## config.mk

```make
export PLATFORM = asap7
export DESIGN_NAME = cond_flag_unit
export DESIGN_NICKNAME = d
export VERILOG_FILES = /design/src/rtl/cond_flag_unit.sv
export SDC_FILE = /design/constraint.sdc
export NUM_CORES = 1
export LEC_CHECK = 0
export BUFFER_PORTS_ARGS = -buffer_cell BUFx2_ASAP7_75t_R
export CAP_MARGIN = 40
export CORE_AREA = 1 1 5.2 5.4
export CORNER = BC
export CTS_CLUSTER_DIAMETER = 30
export CTS_CLUSTER_SIZE = 28
export DETAILED_ROUTE_END_ITERATION = 8
export DIE_AREA = 0 0 6.2 6.4
export GPL_TIMING_DRIVEN = 0
export PLACE_DENSITY = 0.86
export SLEW_MARGIN = 20
export SYNTH_ARGS = -nofsm -noshare
export SYNTH_HDL_FRONTEND = slang
export SYNTH_SLANG_ARGS = --single-unit
```

## constraint.sdc

```tcl
# times in ps, capacitances in fF
create_clock -name clk -period 560 [get_ports clk]
set_clock_uncertainty 5 [all_clocks]
set_input_delay 28 -clock clk [delete_from_list [all_inputs] [get_ports clk]]
set_output_delay 28 -clock clk [all_outputs]
set_load 0.5 [all_outputs]
```

## src/rtl/cond_flag_unit.sv

```systemverilog
// Execute-stage condition unit: holds the NZCV register, evaluates the condition
// field against it and gates register/memory/PC/flag side effects of each instruction.
module cond_flag_unit #(
    parameter logic [3:0] FLAGS_INIT = 4'b0000,
    parameter bit         HOLD_COND  = 1'b1
) (
    input  logic       clk,
    input  logic       reset_n,
    input  logic       issue,
    input  logic       stall,
    input  logic [3:0] cond,
    input  logic [3:0] alu_flags,
    input  logic [1:0] flag_w,
    input  logic       no_write,
    input  logic       reg_w,
    input  logic       mem_w,
    input  logic       pcs,
    output logic       cond_ex,
    output logic       cond_ex_q,
    output logic       reg_write,
    output logic       mem_write,
    output logic       pc_src,
    output logic [3:0] flags,
    output logic       carry
);

    typedef enum logic [3:0] {
        CC_EQ = 4'b0000, CC_NE = 4'b0001, CC_CS = 4'b0010, CC_CC = 4'b0011,
        CC_MI = 4'b0100, CC_PL = 4'b0101, CC_VS = 4'b0110, CC_VC = 4'b0111,
        CC_HI = 4'b1000, CC_LS = 4'b1001, CC_GE = 4'b1010, CC_LT = 4'b1011,
        CC_GT = 4'b1100, CC_LE = 4'b1101, CC_AL = 4'b1110, CC_NV = 4'b1111
    } cc_e;

    logic [3:0] flags_q, flags_d;
    logic       cex_q, cex_d;
    logic       flag_n, flag_z, flag_c, flag_v;
    logic       issue_g, fire, go;

    assign flag_n = flags_q[3];
    assign flag_z = flags_q[2];
    assign flag_c = flags_q[1];
    assign flag_v = flags_q[0];

    // Condition only ever looks at the registered flags, so an instruction that
    // writes flags (e.g. ADDEQS) is predicated on the values from before it.
    always_comb begin
        cond_ex = 1'b0;
        case (cc_e'(cond))
            CC_EQ: cond_ex = flag_z;
            CC_NE: cond_ex = ~flag_z;
            CC_CS: cond_ex = flag_c;
            CC_CC: cond_ex = ~flag_c;
            CC_MI: cond_ex = flag_n;
            CC_PL: cond_ex = ~flag_n;
            CC_VS: cond_ex = flag_v;
            CC_VC: cond_ex = ~flag_v;
            CC_HI: cond_ex = flag_c & ~flag_z;
            CC_LS: cond_ex = ~flag_c | flag_z;
            CC_GE: cond_ex = (flag_n == flag_v);
            CC_LT: cond_ex = (flag_n != flag_v);
            CC_GT: cond_ex = ~flag_z & (flag_n == flag_v);
            CC_LE: cond_ex = flag_z | (flag_n != flag_v);
            CC_AL: cond_ex = 1'b1;
            CC_NV: cond_ex = 1'b0;
            default: cond_ex = 1'b0;
        endcase
    end

    // issue is gated first so X on the other decoder inputs cannot leak when idle,
    // and reset_n is folded in so every gated output reads 0 during reset.
    assign issue_g = issue & reset_n;
    assign fire    = issue_g & ~stall;
    assign go      = fire & cond_ex;

    assign reg_write = go & reg_w & ~no_write;
    assign mem_write = go & mem_w;
    assign pc_src    = go & pcs;

    always_comb begin
        flags_d = flags_q;
        if (go && flag_w[1]) begin
            flags_d[3:2] = alu_flags[3:2];
        end
        if (go && flag_w[0]) begin
            flags_d[1:0] = alu_flags[1:0];
        end
    end

    generate
        if (HOLD_COND) begin : g_hold
            assign cex_d = fire ? cond_ex : cex_q;
        end else begin : g_free
            assign cex_d = cond_ex;
        end
    endgenerate

    always_ff @(posedge clk or negedge reset_n) begin
        if (!reset_n) begin
            flags_q <= FLAGS_INIT;
            cex_q   <= 1'b0;
        end else begin
            flags_q <= flags_d;
            cex_q   <= cex_d;
        end
    end

    assign flags     = flags_q;
    assign carry     = flags_q[1];
    assign cond_ex_q = cex_q;

endmodule

```

# Word-level counts from Yosys, hierarchy flattened
# Cells that the tools add are included.
[totals]
input_bits = 18
regBits = 5
out_inout_bits = 10
word_cells = 41
n_memories = 0
mem_bits_rw = 0
latch_bits = 0
mem_bits_ro = 0
[classes]
order_cmp = 0
div = 0
n_addsub = 0
mux = 1
bitwise_logic = 17
shifts = 0
reduce_logical = 3
n_eq_ne = 17
multipliers = 0
[op_table]
columns = ["cell", "n"]
rows = [
  ["equality test 4 bit (second input constant)", 8],
  ["equality test 4 x 3 -> 1 bit (second input constant)", 4],
  ["case mux 1 bit (16 select lines)", 1],
  ["AND 1 bit", 9],
  ["equality test 4 x 2 -> 1 bit (second input constant)", 2],
  ["inverter 1 bit", 6],
  ["equality test 4 x 1 -> 1 bit (second input constant)", 1],
  ["zero test 4 bit", 1],
  ["logical AND 1 bit", 2],
  ["bitwise OR 1 bit", 2],
  ["equality test 1 bit", 1],
  ["inequality test 1 bit", 1],
]

# Logic depth before layout (Yosys ltp)
# Gate-level depths: netlist of the first run.
[logic_depth]
word_depth = 6
mapped_depth = 7

# Worst setup path after synthesis of the first run
# No wires, ideal clock.
[synth_path]
path_type = "register to output"
startpoint = "reg flags_q[3], in the netlist flags[3]"
endpoint = "out mem_write"
t_required_ps = 527.0
stages_incl_launch_ff = 8
t_arrival_ps = 193.0
path_buffers = 1
setup_slack_ps = 334.0
path_cell_list = "DFFASRHQNx1 BUFx6f XNOR2x1 AND5x1 OR5x1 AO221x2 OA211x2 AND2x2"
[synth_between]
elab_chain_cells = 5
elab_cells_between_ends = 8
[synth_lines]
columns = ["item", "line_no", "rtl"]
rows = [
  ["start, declared", "34", "logic [3:0] flags_q, flags_d;"],
  ["start signal, assigned", "102", "flags_q <= flags_d;"],
  ["inequality test 1 bit / equality test 1 bit (equally long branches)", "n/a", ""],
  ["bitwise OR 1 bit / AND 1 bit (equally long branches)", "62, 61", ""],
  ["case mux 1 bit (16 select lines) (*)", "48", "case (cc_e'(cond))"],
  ["AND 1 bit (*)", "73", "assign go = fire & cond_ex;"],
  ["AND 1 bit (*)", "76", "assign mem_write = go & mem_w;"],
  ["end, declared", "21", "output logic mem_write,"],
]
# Every way passes the cells marked *; elsewhere a longest branch is shown, timed or not.

# Worst setup path after layout of the first run
[layout_path]
startpoint = "reg flags_q[3], in the netlist flags[3]"
endpoint = "out pc_src"
[layout_between]
elab_chain_cells = 5
elab_cells_between_ends = 8
[layout_lines]
columns = ["item", "line_no", "rtl"]
rows = [
  ["inequality test 1 bit / equality test 1 bit (equally long branches)", "n/a", ""],
  ["bitwise OR 1 bit / AND 1 bit (equally long branches)", "62, 61", ""],
  ["case mux 1 bit (16 select lines) (*)", "48", ""],
  ["AND 1 bit (*)", "73", ""],
  ["AND 1 bit (*)", "77", "assign pc_src = go & pcs;"],
  ["end, declared", "22", "output logic pc_src,"],
]
# Marks and branches as above.

==> flow_metrics.env, run 1 <==
export IMPL_status="complete, no violations"
export IMPL_grt_pass1_wl_um=303
export IMPL_r2r_cells=7
export IMPL_rsz0062_at_grt="no"
export IMPL_maxCapViolations=0
export IMPL_grt_max_degree=11
export IMPL_synth_area_um2=8.456
export IMPL_cp_required_ps=527
export IMPL_p_leak_nw=6.224
export IMPL_yosysTopAreaCellShare_pct=22.41
export IMPL_crit_fanout=8
export IMPL_drive_gt1_share_pct=45.05
export IMPL_yosys_top_cells_count="INVx1 (17), AND3x1 (11), AND2x2 (6)"
export IMPL_ctsResizeCount=0
export IMPL_synth_async_reset_ratio_pct=100.0
export IMPL_slowest_stage="DFFASRHQNx1"
export IMPL_clkLatencyLatePin_ps=26
export IMPL_nFillCells=105
export IMPL_place_gp_congestion=0.4834
export IMPL_synth_area_leaders="DFFASRHQNx1 (22%), AND3x1 (11%), INVx1 (8.8%)"
export IMPL_fmax_mhz=3624
export IMPL_numPortBuffers=25
export IMPL_firstDrtPassIters=2
export IMPL_cts_tree="built"
export IMPL_h_tree_depth=1
export IMPL_synthSimpleGateAreaFrac_pct=33.79
export IMPL_dpl_cell_count=138
export IMPL_num_rows=16
export IMPL_synth_flop_cell="DFFASRHQNx1"
export IMPL_via_per_inst=5.734
export IMPL_vias=820
export IMPL_min_period_over_period_pct=49.28
export IMPL_avgSynthCellArea_um2=0.1098
export IMPL_reg2reg_setup_slack_ps=343
export IMPL_multiInputGateArea_um2=5.249
export IMPL_ys_warn_count=1
export IMPL_crit_chain="BUFx6f -> XNOR2x1 -> AND5x1 -> OR5x1 -> AO221x2 -> OA211x2 -> AND2x2 -> BUFx2"
export IMPL_yosys_area_share_xor_xnor_pct=2.069
export IMPL_die_x_um=6.200
export IMPL_cpPeakStageDelay_ps=41
export IMPL_cts_setup_buffers=0
export IMPL_boundaryPins=28
export IMPL_dieHeight_um=6.400
export IMPL_synthesis_instances=77
export IMPL_grt_usage_pct=6.025
export IMPL_post_drt_wl_per_cell_um=1.238
export IMPL_cp_start_kind="flip-flop"
export IMPL_ys_seq_elements=5
export IMPL_core_region_area_um2=17.96
export IMPL_initial_core_util_pct=47.07
export IMPL_r2r_end="cond_ex_q"
export IMPL_r2r_start="flags[3]"
export IMPL_drv_slew=0
export IMPL_finish_net_count=130
export IMPL_final_setup_tns_ps=0
export IMPL_hold_path_class="in2async"
export IMPL_hold_viol=0
export IMPL_dp_hpwl_um=151.4
export IMPL_ctsHoldBuffers=1
export IMPL_power_density_nw_per_um2=7810
export IMPL_synth_most_common_cell="INVx1"
export IMPL_netlist_top_cell_by_area="DFFASRHQNx1"
export IMPL_cp_arrival_ps=243
export IMPL_dieArea_um2=39.68
export IMPL_critPathCaptureType="output port"
export IMPL_drcViolationCount=0
export IMPL_cts_buffers=3
export IMPL_synthAdderAreaFrac_pct=0
export IMPL_worstMarginPinSlew_ps=44.31
export IMPL_antenna_left=0
export IMPL_cts_root_buffer="BUFx2"
export IMPL_seqCellArea_um2=1.895
export IMPL_vdd_ir_drop_worst_mv=2.255
export IMPL_crit_type="reg2out"
export IMPL_clockBufferDepth=2
export IMPL_syn2layout_area_growth_pct=38.97
export IMPL_antennaDiodeCount=0
export IMPL_synth_cell_types=26
export IMPL_instances_no_fill=143
export IMPL_cts_sinks=5
export IMPL_synth_compound_area_share_pct=26.21
export IMPL_grt_pass1_vias=763
export IMPL_yosysSeqAreaShare_pct=22.41
export IMPL_overflow=0
export IMPL_wirelength_um=177
export IMPL_finalSetupViolCount=0
export IMPL_finalCriticalPeriod_ps=275.9
export IMPL_synth_comb_area_leader="simple AND/OR/NAND/NOR gates"
export IMPL_drtIter0Drc=16
export IMPL_slew_headroom_pct=86.15
export IMPL_clk_pin_slew_ps=9
==> critical path, delay by kind of cell (launching register included) <==
| family | cells | cell delay, ps |
|---|---|---|
| AO/OA/AOI/OAI | 2 | 57 |
| XOR/XNOR | 1 | 18 |
| buffers and inverters | 2 | 31 |
| flip-flops | 1 | 41 |
| AND/OR/NAND/NOR | 3 | 67 |
==> power by group <==
part,internal (W),switching [W]
clock,0.00000934,0.00000518
sequential,0.0000192,0.00000460
combinational,0.0000288,0.0000247
==> cell families (layout without fill, tap and decap cells) <==
group,Yosys count,in the layout
simple gates,30,30
buf+inv,22,52
compound gates,18,18
flops,5,5
other cells,1,5
xor+xnor,1,1
==> layout make-up <==
type                    count  share of cell area [%]
flip-flops and latches      5                   16.13
well taps                  32                   7.940
clock buffers               4                   2.481
plain buffers               5                   4.466
tie cells                   5                   1.861
inverters                  17                   6.328
repair buffers             26                   16.13
multi-input cells          49                   44.66
==> cells in the final DEF (no fill, tap or decap), types with 2 or more instances in the layout <==
cell type,n
BUFx2,32
INVx1,17
AND3x1,11
AND2x2,6
DFFASRHQNx1,5
TIEHIx1,5
OA211x2,4
OAI22x1,4
AO21x1,3
BUFx6f,2
NOR2x1,2
NAND2x1,2
AND5x1,2
OR5x1,2
OR4x1,2
OA21x2,2
==> per-layer routing <==
metal  share of wire [%]  wire (um)  track usage (%)  up-vias
M7                     0          0                0        -
M6                     0          0                0        0
M5                   6.8         12            3.564        0
M4                    14         24            3.065       13
M3                    45         79            11.00       68
M2                    34         60            12.29      410
M1                     -          -                -      329
==> sequential cells by signal, indices dropped and copies added, names as in the netlist <==
signal	cells
cond_ex_q	1
flags	4
==> per-stage QoR <==
stage,power (W),instance area [um^2],worst slack (ps),utilization [%],hold WS [ps]
finish,0.00009178,11.75,284.1,65.42,4.001
global placement,0.00007670,11.39,314.0,63.39,24.68
CTS,0.00009201,11.75,284.9,65.42,3.803
global route,0.00009550,11.75,278.4,65.42,3.136
floorplan,0.00006352,8.631,334.0,-,6.097
detailed placement,0.00007737,11.39,313.3,63.39,25.07
==> how the worst max path moves through the flow <==
stage / from / to / slack (ps) / cells past startpoint
2_1_floorplan: flags[3] / mem_write / 334 / 7
3_3_place_gp: flags[3] / mem_write / 314 / 8
3_5_place_dp: flags[3] / pc_src / 313 / 8
4_1_cts: flags[3] / pc_src / 285 / 8
5_1_grt: flags[3] / pc_src / 278 / 8
6_report: flags[3] / pc_src / 284 / 8
Power figures use the tool's default switching activity.
==> run 2, diff against run 1 <==
--- a/config.mk
+++ b/config.mk
@@ -7,14 +7,14 @@
 export LEC_CHECK = 0
 export BUFFER_PORTS_ARGS = -buffer_cell BUFx2_ASAP7_75t_R
 export CAP_MARGIN = 40
-export CORE_AREA = 1 1 5.2 5.4
+export CORE_AREA = 1 1 5.3 5.5
 export CORNER = BC
 export CTS_CLUSTER_DIAMETER = 30
 export CTS_CLUSTER_SIZE = 28
 export DETAILED_ROUTE_END_ITERATION = 8
-export DIE_AREA = 0 0 6.2 6.4
+export DIE_AREA = 0 0 6.3 6.5
 export GPL_TIMING_DRIVEN = 0
-export PLACE_DENSITY = 0.86
+export PLACE_DENSITY = 0.83
 export SLEW_MARGIN = 20
 export SYNTH_ARGS = -nofsm -noshare
 export SYNTH_HDL_FRONTEND = slang
==> constraint.sdc (replaced) <==
# times in ps, capacitances in fF
create_clock -name clk -period 270 [get_ports clk]
set_clock_uncertainty 5 [all_clocks]
set_input_delay 13.5 -clock clk [delete_from_list [all_inputs] [get_ports clk]]
set_output_delay 13.5 -clock clk [all_outputs]
set_load 0.5 [all_outputs]
==> flow_metrics.env, run 2 (synthesis results as in run 1) <==
export IMPL_cp_required_ps=252
export IMPL_wirelength_um=175
export IMPL_numPortBuffers=25
export IMPL_p_seq_share_pct=25.8
export IMPL_dp_hpwl_um=148.1
export IMPL_cp_start_kind="flip-flop"
export IMPL_cts_buffers=3
export IMPL_die_x_um=6.300
export IMPL_slew_headroom_pct=86.11
export IMPL_grt_pass1_vias=793
export IMPL_power_density_nw_per_um2=16090
export IMPL_min_period_over_period_pct=97.04
export IMPL_ctsResizeCount=0
export IMPL_hold_path_class="in2async"
export IMPL_fin_area_um2=11.82
export IMPL_place_gp_congestion=0.5002
export IMPL_intPower_w=0.0001191
export IMPL_h_tree_depth=1
export IMPL_finalSetupViolCount=0
export IMPL_p_leak_nw=6.267
export IMPL_rsz0062_at_grt="no"
export IMPL_dp_slack_ps=36.66
export IMPL_vdd_ir_drop_worst_mv=5.020
export IMPL_clk_pin_slew_ps=8
export IMPL_drv_slew=0
export IMPL_cts_sinks=5
export IMPL_core_region_area_um2=18.43
export IMPL_overflow=0
export IMPL_p_comb_share_pct=58.3
export IMPL_p_clk_share_pct=15.9
export IMPL_layout_commonest_cell="BUFx2"
export IMPL_finish_net_count=131
export IMPL_post_drt_wl_per_cell_um=1.215
export IMPL_critPathCaptureType="output port"
export IMPL_net_switching_power_w=0.00007112
export IMPL_fin_ws_ps=7.996
export IMPL_initial_core_util_pct=45.88
export IMPL_syn2layout_area_growth_pct=39.83
export IMPL_worstMarginPinSlew_ps=44.45
export IMPL_boundaryPins=28
export IMPL_fmax_mhz=3817
export IMPL_dieHeight_um=6.500
export IMPL_antenna_left=0
export IMPL_num_rows=16
export IMPL_r2r_cells=7
export IMPL_place_area_um2=11.39
export IMPL_drive_gt1_share_pct=45.54
export IMPL_grt_max_degree=11
export IMPL_firstDrtPassIters=3
export IMPL_grt_usage_pct=5.897
export IMPL_antennaDiodeCount=0
export IMPL_clockBufferDepth=2
export IMPL_status="complete, no violations"
export IMPL_layout_common_cells="BUFx2 (33), INVx1 (17), AND3x1 (11)"
export IMPL_nFillCells=108
export IMPL_dieArea_um2=40.95
export IMPL_hold_viol=0
export IMPL_via_per_inst=5.639
export IMPL_finalCriticalPeriod_ps=262.0
export IMPL_maxCapViolations=0
export IMPL_cp_arrival_ps=244
export IMPL_crit_fanout=8
export IMPL_cts_tree="built"
export IMPL_largest_reg_flops=4
export IMPL_final_setup_tns_ps=0
export IMPL_drcViolationCount=0
export IMPL_swShare_pct=37.39
export IMPL_vias=812
export IMPL_grt_pass1_wl_um=319
export IMPL_cts_root_buffer="BUFx2"
export IMPL_hold_slack_ps=2.126
export IMPL_clkLatencyLatePin_ps=26
export IMPL_drtIter0Drc=10
export IMPL_crit_type="reg2out"
run 2: changes by cell type in the layout (fill, tap and decap cells not counted):
| cell | before | now |
|---|---|---|
| BUFx2 | 32 | 33 |
run 2: per-layer routing:
metal	routed length, um	vias to the layer above	track usage, %	part of all wire (%)
M7	0	-	0	0
M6	0	0	0	0
M5	12	0	3.383	6.9
M4	25	16	2.900	14
M3	80	68	10.19	46
M2	56	397	12.75	32
M1	-	331	-	-
run 2: area by class of cell:
type | instances | area (um^2) | share of cell area [%]
Timing Repair Buffer | 27 | 1.968 | 16.65
Tie cell | 5 | 0.2187 | 1.850
Tap cell | 32 | 0.9331 | 7.891
Sequential cell | 5 | 1.895 | 16.03
Multi-Input combinational cell | 49 | 5.249 | 44.39
Clock buffer | 4 | 0.2916 | 2.466
Inverter | 17 | 0.7436 | 6.289
Buffer | 5 | 0.5249 | 4.439
run 2: timing repair:
action	in CTS	in global routing
setup endpoints to repair	0	0
hold endpoints to repair	5	0
setup buffers	0	0
hold buffers	2	0
run 2: path summary, 6_finish.rpt:
check	start	to	slack, ps
max in group asynchronous	reset_n	flags[1]	246
setup reg to reg	flags[3]	cond_ex_q	53
min in group clk	alu_flags[2]	flags[2]	4
hold / removal	reset_n	flags[2]	2
setup / recovery	flags[3]	pc_src	8
hold reg to reg	flags[1]	flags[1]	41
run 2: through the flow:
step | total power [W] | util, % | cells
after floorplan | 0.0001317 | - | 81
after global placement | 0.0001591 | 61.79 | 138
after detailed placement | 0.0001606 | 61.79 | 138
after CTS | 0.0001913 | 64.16 | 144
after global routing | 0.0001988 | 64.16 | 144
final | 0.0001902 | 64.16 | 144
run 2: critical path, cell delays in order (launching register included):
cell	delay, ps
DFFASRHQNx1	41
BUFx6f	18
XNOR2x1	18
AND5x1	20
OR5x1	30
AO221x2	30
OA211x2	28
AND2x2	16
BUFx2	13
run 2: power by group through the flow:
stage                     combinational [W]  sequential [W]   clock, W
after floorplan                   0.0000836       0.0000481          0
after global placement             0.000110       0.0000496          0
after detailed placement           0.000111       0.0000496          0
after CTS                          0.000112       0.0000492  0.0000303
after global routing               0.000117       0.0000497  0.0000323
final                              0.000111       0.0000491  0.0000302
==> run 3, diff against run 2 <==
--- a/config.mk
+++ b/config.mk
@@ -5,16 +5,17 @@
 export SDC_FILE = /design/constraint.sdc
 export NUM_CORES = 1
 export LEC_CHECK = 0
+export ABC_AREA = 1
 export BUFFER_PORTS_ARGS = -buffer_cell BUFx2_ASAP7_75t_R
 export CAP_MARGIN = 40
-export CORE_AREA = 1 1 5.3 5.5
+export CORE_AREA = 1 1 6.2 6.4
 export CORNER = BC
 export CTS_CLUSTER_DIAMETER = 30
 export CTS_CLUSTER_SIZE = 28
 export DETAILED_ROUTE_END_ITERATION = 8
-export DIE_AREA = 0 0 6.3 6.5
+export DIE_AREA = 0 0 7.2 7.4
 export GPL_TIMING_DRIVEN = 0
-export PLACE_DENSITY = 0.83
+export PLACE_DENSITY = 0.75
 export SLEW_MARGIN = 20
 export SYNTH_ARGS = -nofsm -noshare
 export SYNTH_HDL_FRONTEND = slang
==> flow_metrics.env, run 3 <==
export IMPL_min_from="alu_flags[2]"
export IMPL_cts_root_buffer="BUFx2"
export IMPL_hold_path_end="flags[2]"
export IMPL_synth_compound_area_share_pct=17.01
export IMPL_dieArea_um2=53.28
export IMPL_min_period_over_period_pct=91.32
export IMPL_yosys_area_share_xor_xnor_pct=2.792
export IMPL_cp_arrival_ps=228
export IMPL_finalCriticalPeriod_ps=246.6
export IMPL_die_x_um=7.200
export IMPL_synthSimpleGateAreaFrac_pct=48.10
export IMPL_cp_start_kind="flip-flop"
export IMPL_reg2reg_setup_slack_ps=62
export IMPL_crit_fanout=6
export IMPL_via_per_inst=5.040
export IMPL_firstDrtPassIters=2
export IMPL_overflow=0
export IMPL_fin_ws_ps=23.44
export IMPL_dp_hpwl_um=201.1
export IMPL_slew_headroom_pct=84.30
export IMPL_synth_async_reset_ratio_pct=100.0
export IMPL_synth_cell_types=21
export IMPL_r2r_start="flags[3]"
export IMPL_final_setup_tns_ps=0
export IMPL_p_comb_share_pct=68.4
export IMPL_r2r_end="flags[2]"
export IMPL_wl_m3_um=118
export IMPL_cp_required_ps=252
export IMPL_r2r_cells=9
export IMPL_yosys_top_cells_count="INVx1 (15), OAI21x1 (12), NOR2x1 (11)"
export IMPL_cts_buffers=3
export IMPL_grt_usage_pct=5.786
export IMPL_clkLatencyLatePin_ps=26
export IMPL_hold_depth=3
export IMPL_rsz0062_at_grt="no"
export IMPL_synthAdderAreaFrac_pct=0
export IMPL_slowest_stage="DFFASRHQNx1"
export IMPL_initial_core_util_pct=43.66
export IMPL_worstMarginPinSlew_ps=50.25
export IMPL_numPortBuffers=25
export IMPL_boundaryPins=28
export IMPL_netlist_top_cell_by_area="DFFASRHQNx1"
export IMPL_intPower_w=0.0001515
export IMPL_clockBufferDepth=2
export IMPL_ys_warn_count=1
export IMPL_fmax_mhz=4056
export IMPL_power_density_nw_per_um2=18820
export IMPL_critPathCaptureType="output port"
export IMPL_core_region_area_um2=26.32
export IMPL_vdd_ir_drop_worst_mv=5.259
export IMPL_ys_seq_elements=5
export IMPL_drtIter0Drc=3
export IMPL_layout_commonest_cell="BUFx2"
export IMPL_hold_path_class="in2reg"
export IMPL_clk_pin_slew_ps=9
export IMPL_drive_gt1_share_pct=41.30
export IMPL_drv_slew=0
export IMPL_cpPeakStageDelay_ps=50
export IMPL_vias=887
export IMPL_wirelength_um=222
export IMPL_wl_m2_um=72
export IMPL_crit_chain="XOR2x2 -> NAND2x1 -> NAND3x1 -> NAND2x1 -> NAND2x1 -> OAI21x1 -> NOR2x1 -> AND3x1 -> BUFx2"
export IMPL_crit_type="reg2out"
export IMPL_swShare_pct=46.68
export IMPL_post_drt_wl_per_cell_um=1.261
export IMPL_hold_viol=0
export IMPL_cts_sinks=5
export IMPL_p_clk_share_pct=11.0
export IMPL_synth_area_leaders="DFFASRHQNx1 (16%), OAI21x1 (12%), NAND3x1 (11%)"
export IMPL_cts_setup_buffers=0
export IMPL_grt_pass1_vias=961
export IMPL_ctsHoldBuffers=2
export IMPL_drcViolationCount=0
export IMPL_synth_most_common_cell="INVx1"
export IMPL_dieHeight_um=7.400
export IMPL_finish_net_count=157
export IMPL_h_tree_depth=1
export IMPL_largest_reg_flops=4
export IMPL_grt_max_degree=9
export IMPL_p_leak_nw=8.324
export IMPL_net_switching_power_w=0.0001327
export IMPL_antenna_left=0
export IMPL_yosysSeqAreaShare_pct=16.50
export IMPL_place_gp_congestion=0.5135
export IMPL_maxCapViolations=0
export IMPL_yosysTopAreaCellShare_pct=16.50
export IMPL_avgSynthCellArea_um2=0.1126
export IMPL_status="complete, no violations"
export IMPL_synth_comb_area_leader="simple AND/OR/NAND/NOR gates"
export IMPL_antennaDiodeCount=0
export IMPL_cts_tree="built"
export IMPL_cpMostUsedCell="NAND2x1"
export IMPL_layout_common_cells="BUFx2 (33), INVx1 (15), OAI21x1 (12)"
export IMPL_synth_area_um2=11.49
export IMPL_ctsResizeCount=0
export IMPL_m4WireLength_um=13
export IMPL_dp_slack_ps=52.64
export IMPL_synth_flop_cell="DFFASRHQNx1"
export IMPL_synthesis_instances=102
export IMPL_grt_pass1_wl_um=383
export IMPL_num_rows=19
export IMPL_p_seq_share_pct=20.5
export IMPL_finalSetupViolCount=0
export IMPL_syn2layout_area_growth_pct=31.47
## run 3: changes by cell type after synthesis, sizes merged, moves of 3 or more
cell   previous run  this run
AND2              6         0
OAI22             4         0
AND3             11         8
OA211             4         0
AOI21             0         4
AO21              4         1
NAND2             2        16
NOR2              2        15
INV              17        24
NAND3             0         8
OAI21             1        12
## run 3: how the worst max path moves through the flow
stage,from,endpoint,slack [ps],cells past startpoint
4_1_cts,flags[3],reg_write,23,9
6_report,flags[3],reg_write,23,9
3_3_place_gp,flags[3],reg_write,55,9
5_1_grt,flags[3],reg_write,15,9
2_1_floorplan,flags[3],flags[3],74,9
3_5_place_dp,flags[3],reg_write,53,9
## run 3: area by class of cell
class / count / area, um^2
clock buffer: 4 / 0.2916
buffer: 4 / 0.5103
sequential: 5 / 1.895
fill: 148 / 11.21
inverter: 24 / 1.239
timing repair buffer: 28 / 2.041
tap: 38 / 1.108
multi-input combinational: 68 / 7.800
tie: 5 / 0.2187
## run 3: logic make-up after synthesis
kind of cell | Yosys count
buf+inv | 28
xor+xnor | 2
compound gates | 17
flops | 5
simple gates | 49
other cells | 1
## run 3: power by group through the flow
stage | Sequential, W | Combinational [W] | Clock (W)
detailed placement | 0.0000591 | 0.000195 | 0
floorplan | 0.0000578 | 0.000155 | 0
global placement | 0.0000585 | 0.000191 | 0
global route | 0.0000591 | 0.000204 | 0.0000333
CTS | 0.0000586 | 0.000196 | 0.0000317
finish | 0.0000584 | 0.000194 | 0.0000314
## run 3: metrics by stage
stage | cell area [um^2] | total power [W] | utilization [%] | hold WS [ps] | std cells
detailed placement | 14.59 | 0.0002539 | 55.46 | 12.30 | 169
global placement | 14.59 | 0.0002499 | 55.46 | 11.91 | 169
global route | 15.10 | 0.0002968 | 57.40 | 0.07471 | 176
finish | 15.10 | 0.0002842 | 57.40 | 0.4357 | 176
CTS | 15.03 | 0.0002861 | 57.12 | 0.2773 | 175
floorplan | 11.66 | 0.0002126 | - | -8.404 | 106
## run 3: worst max-delay path: cells and delay by family, from the launching register on
kind	cells	cell delay, ps
simple gates	6	95
compound gates	1	9
buf+inv	1	13
flops	1	50
xor+xnor	1	33
## run 3: routing by layer
metal / part of all wire [%] / vias to the layer above / global-route usage [%]
M5: 7.7 / 0 / 3.353
M1: - / 378 / -
M7: 0 / - / 0
M6: 0 / 0 / 0
M2: 32 / 459 / 9.462
M4: 5.9 / 17 / 1.915
M3: 53 / 33 / 13.44
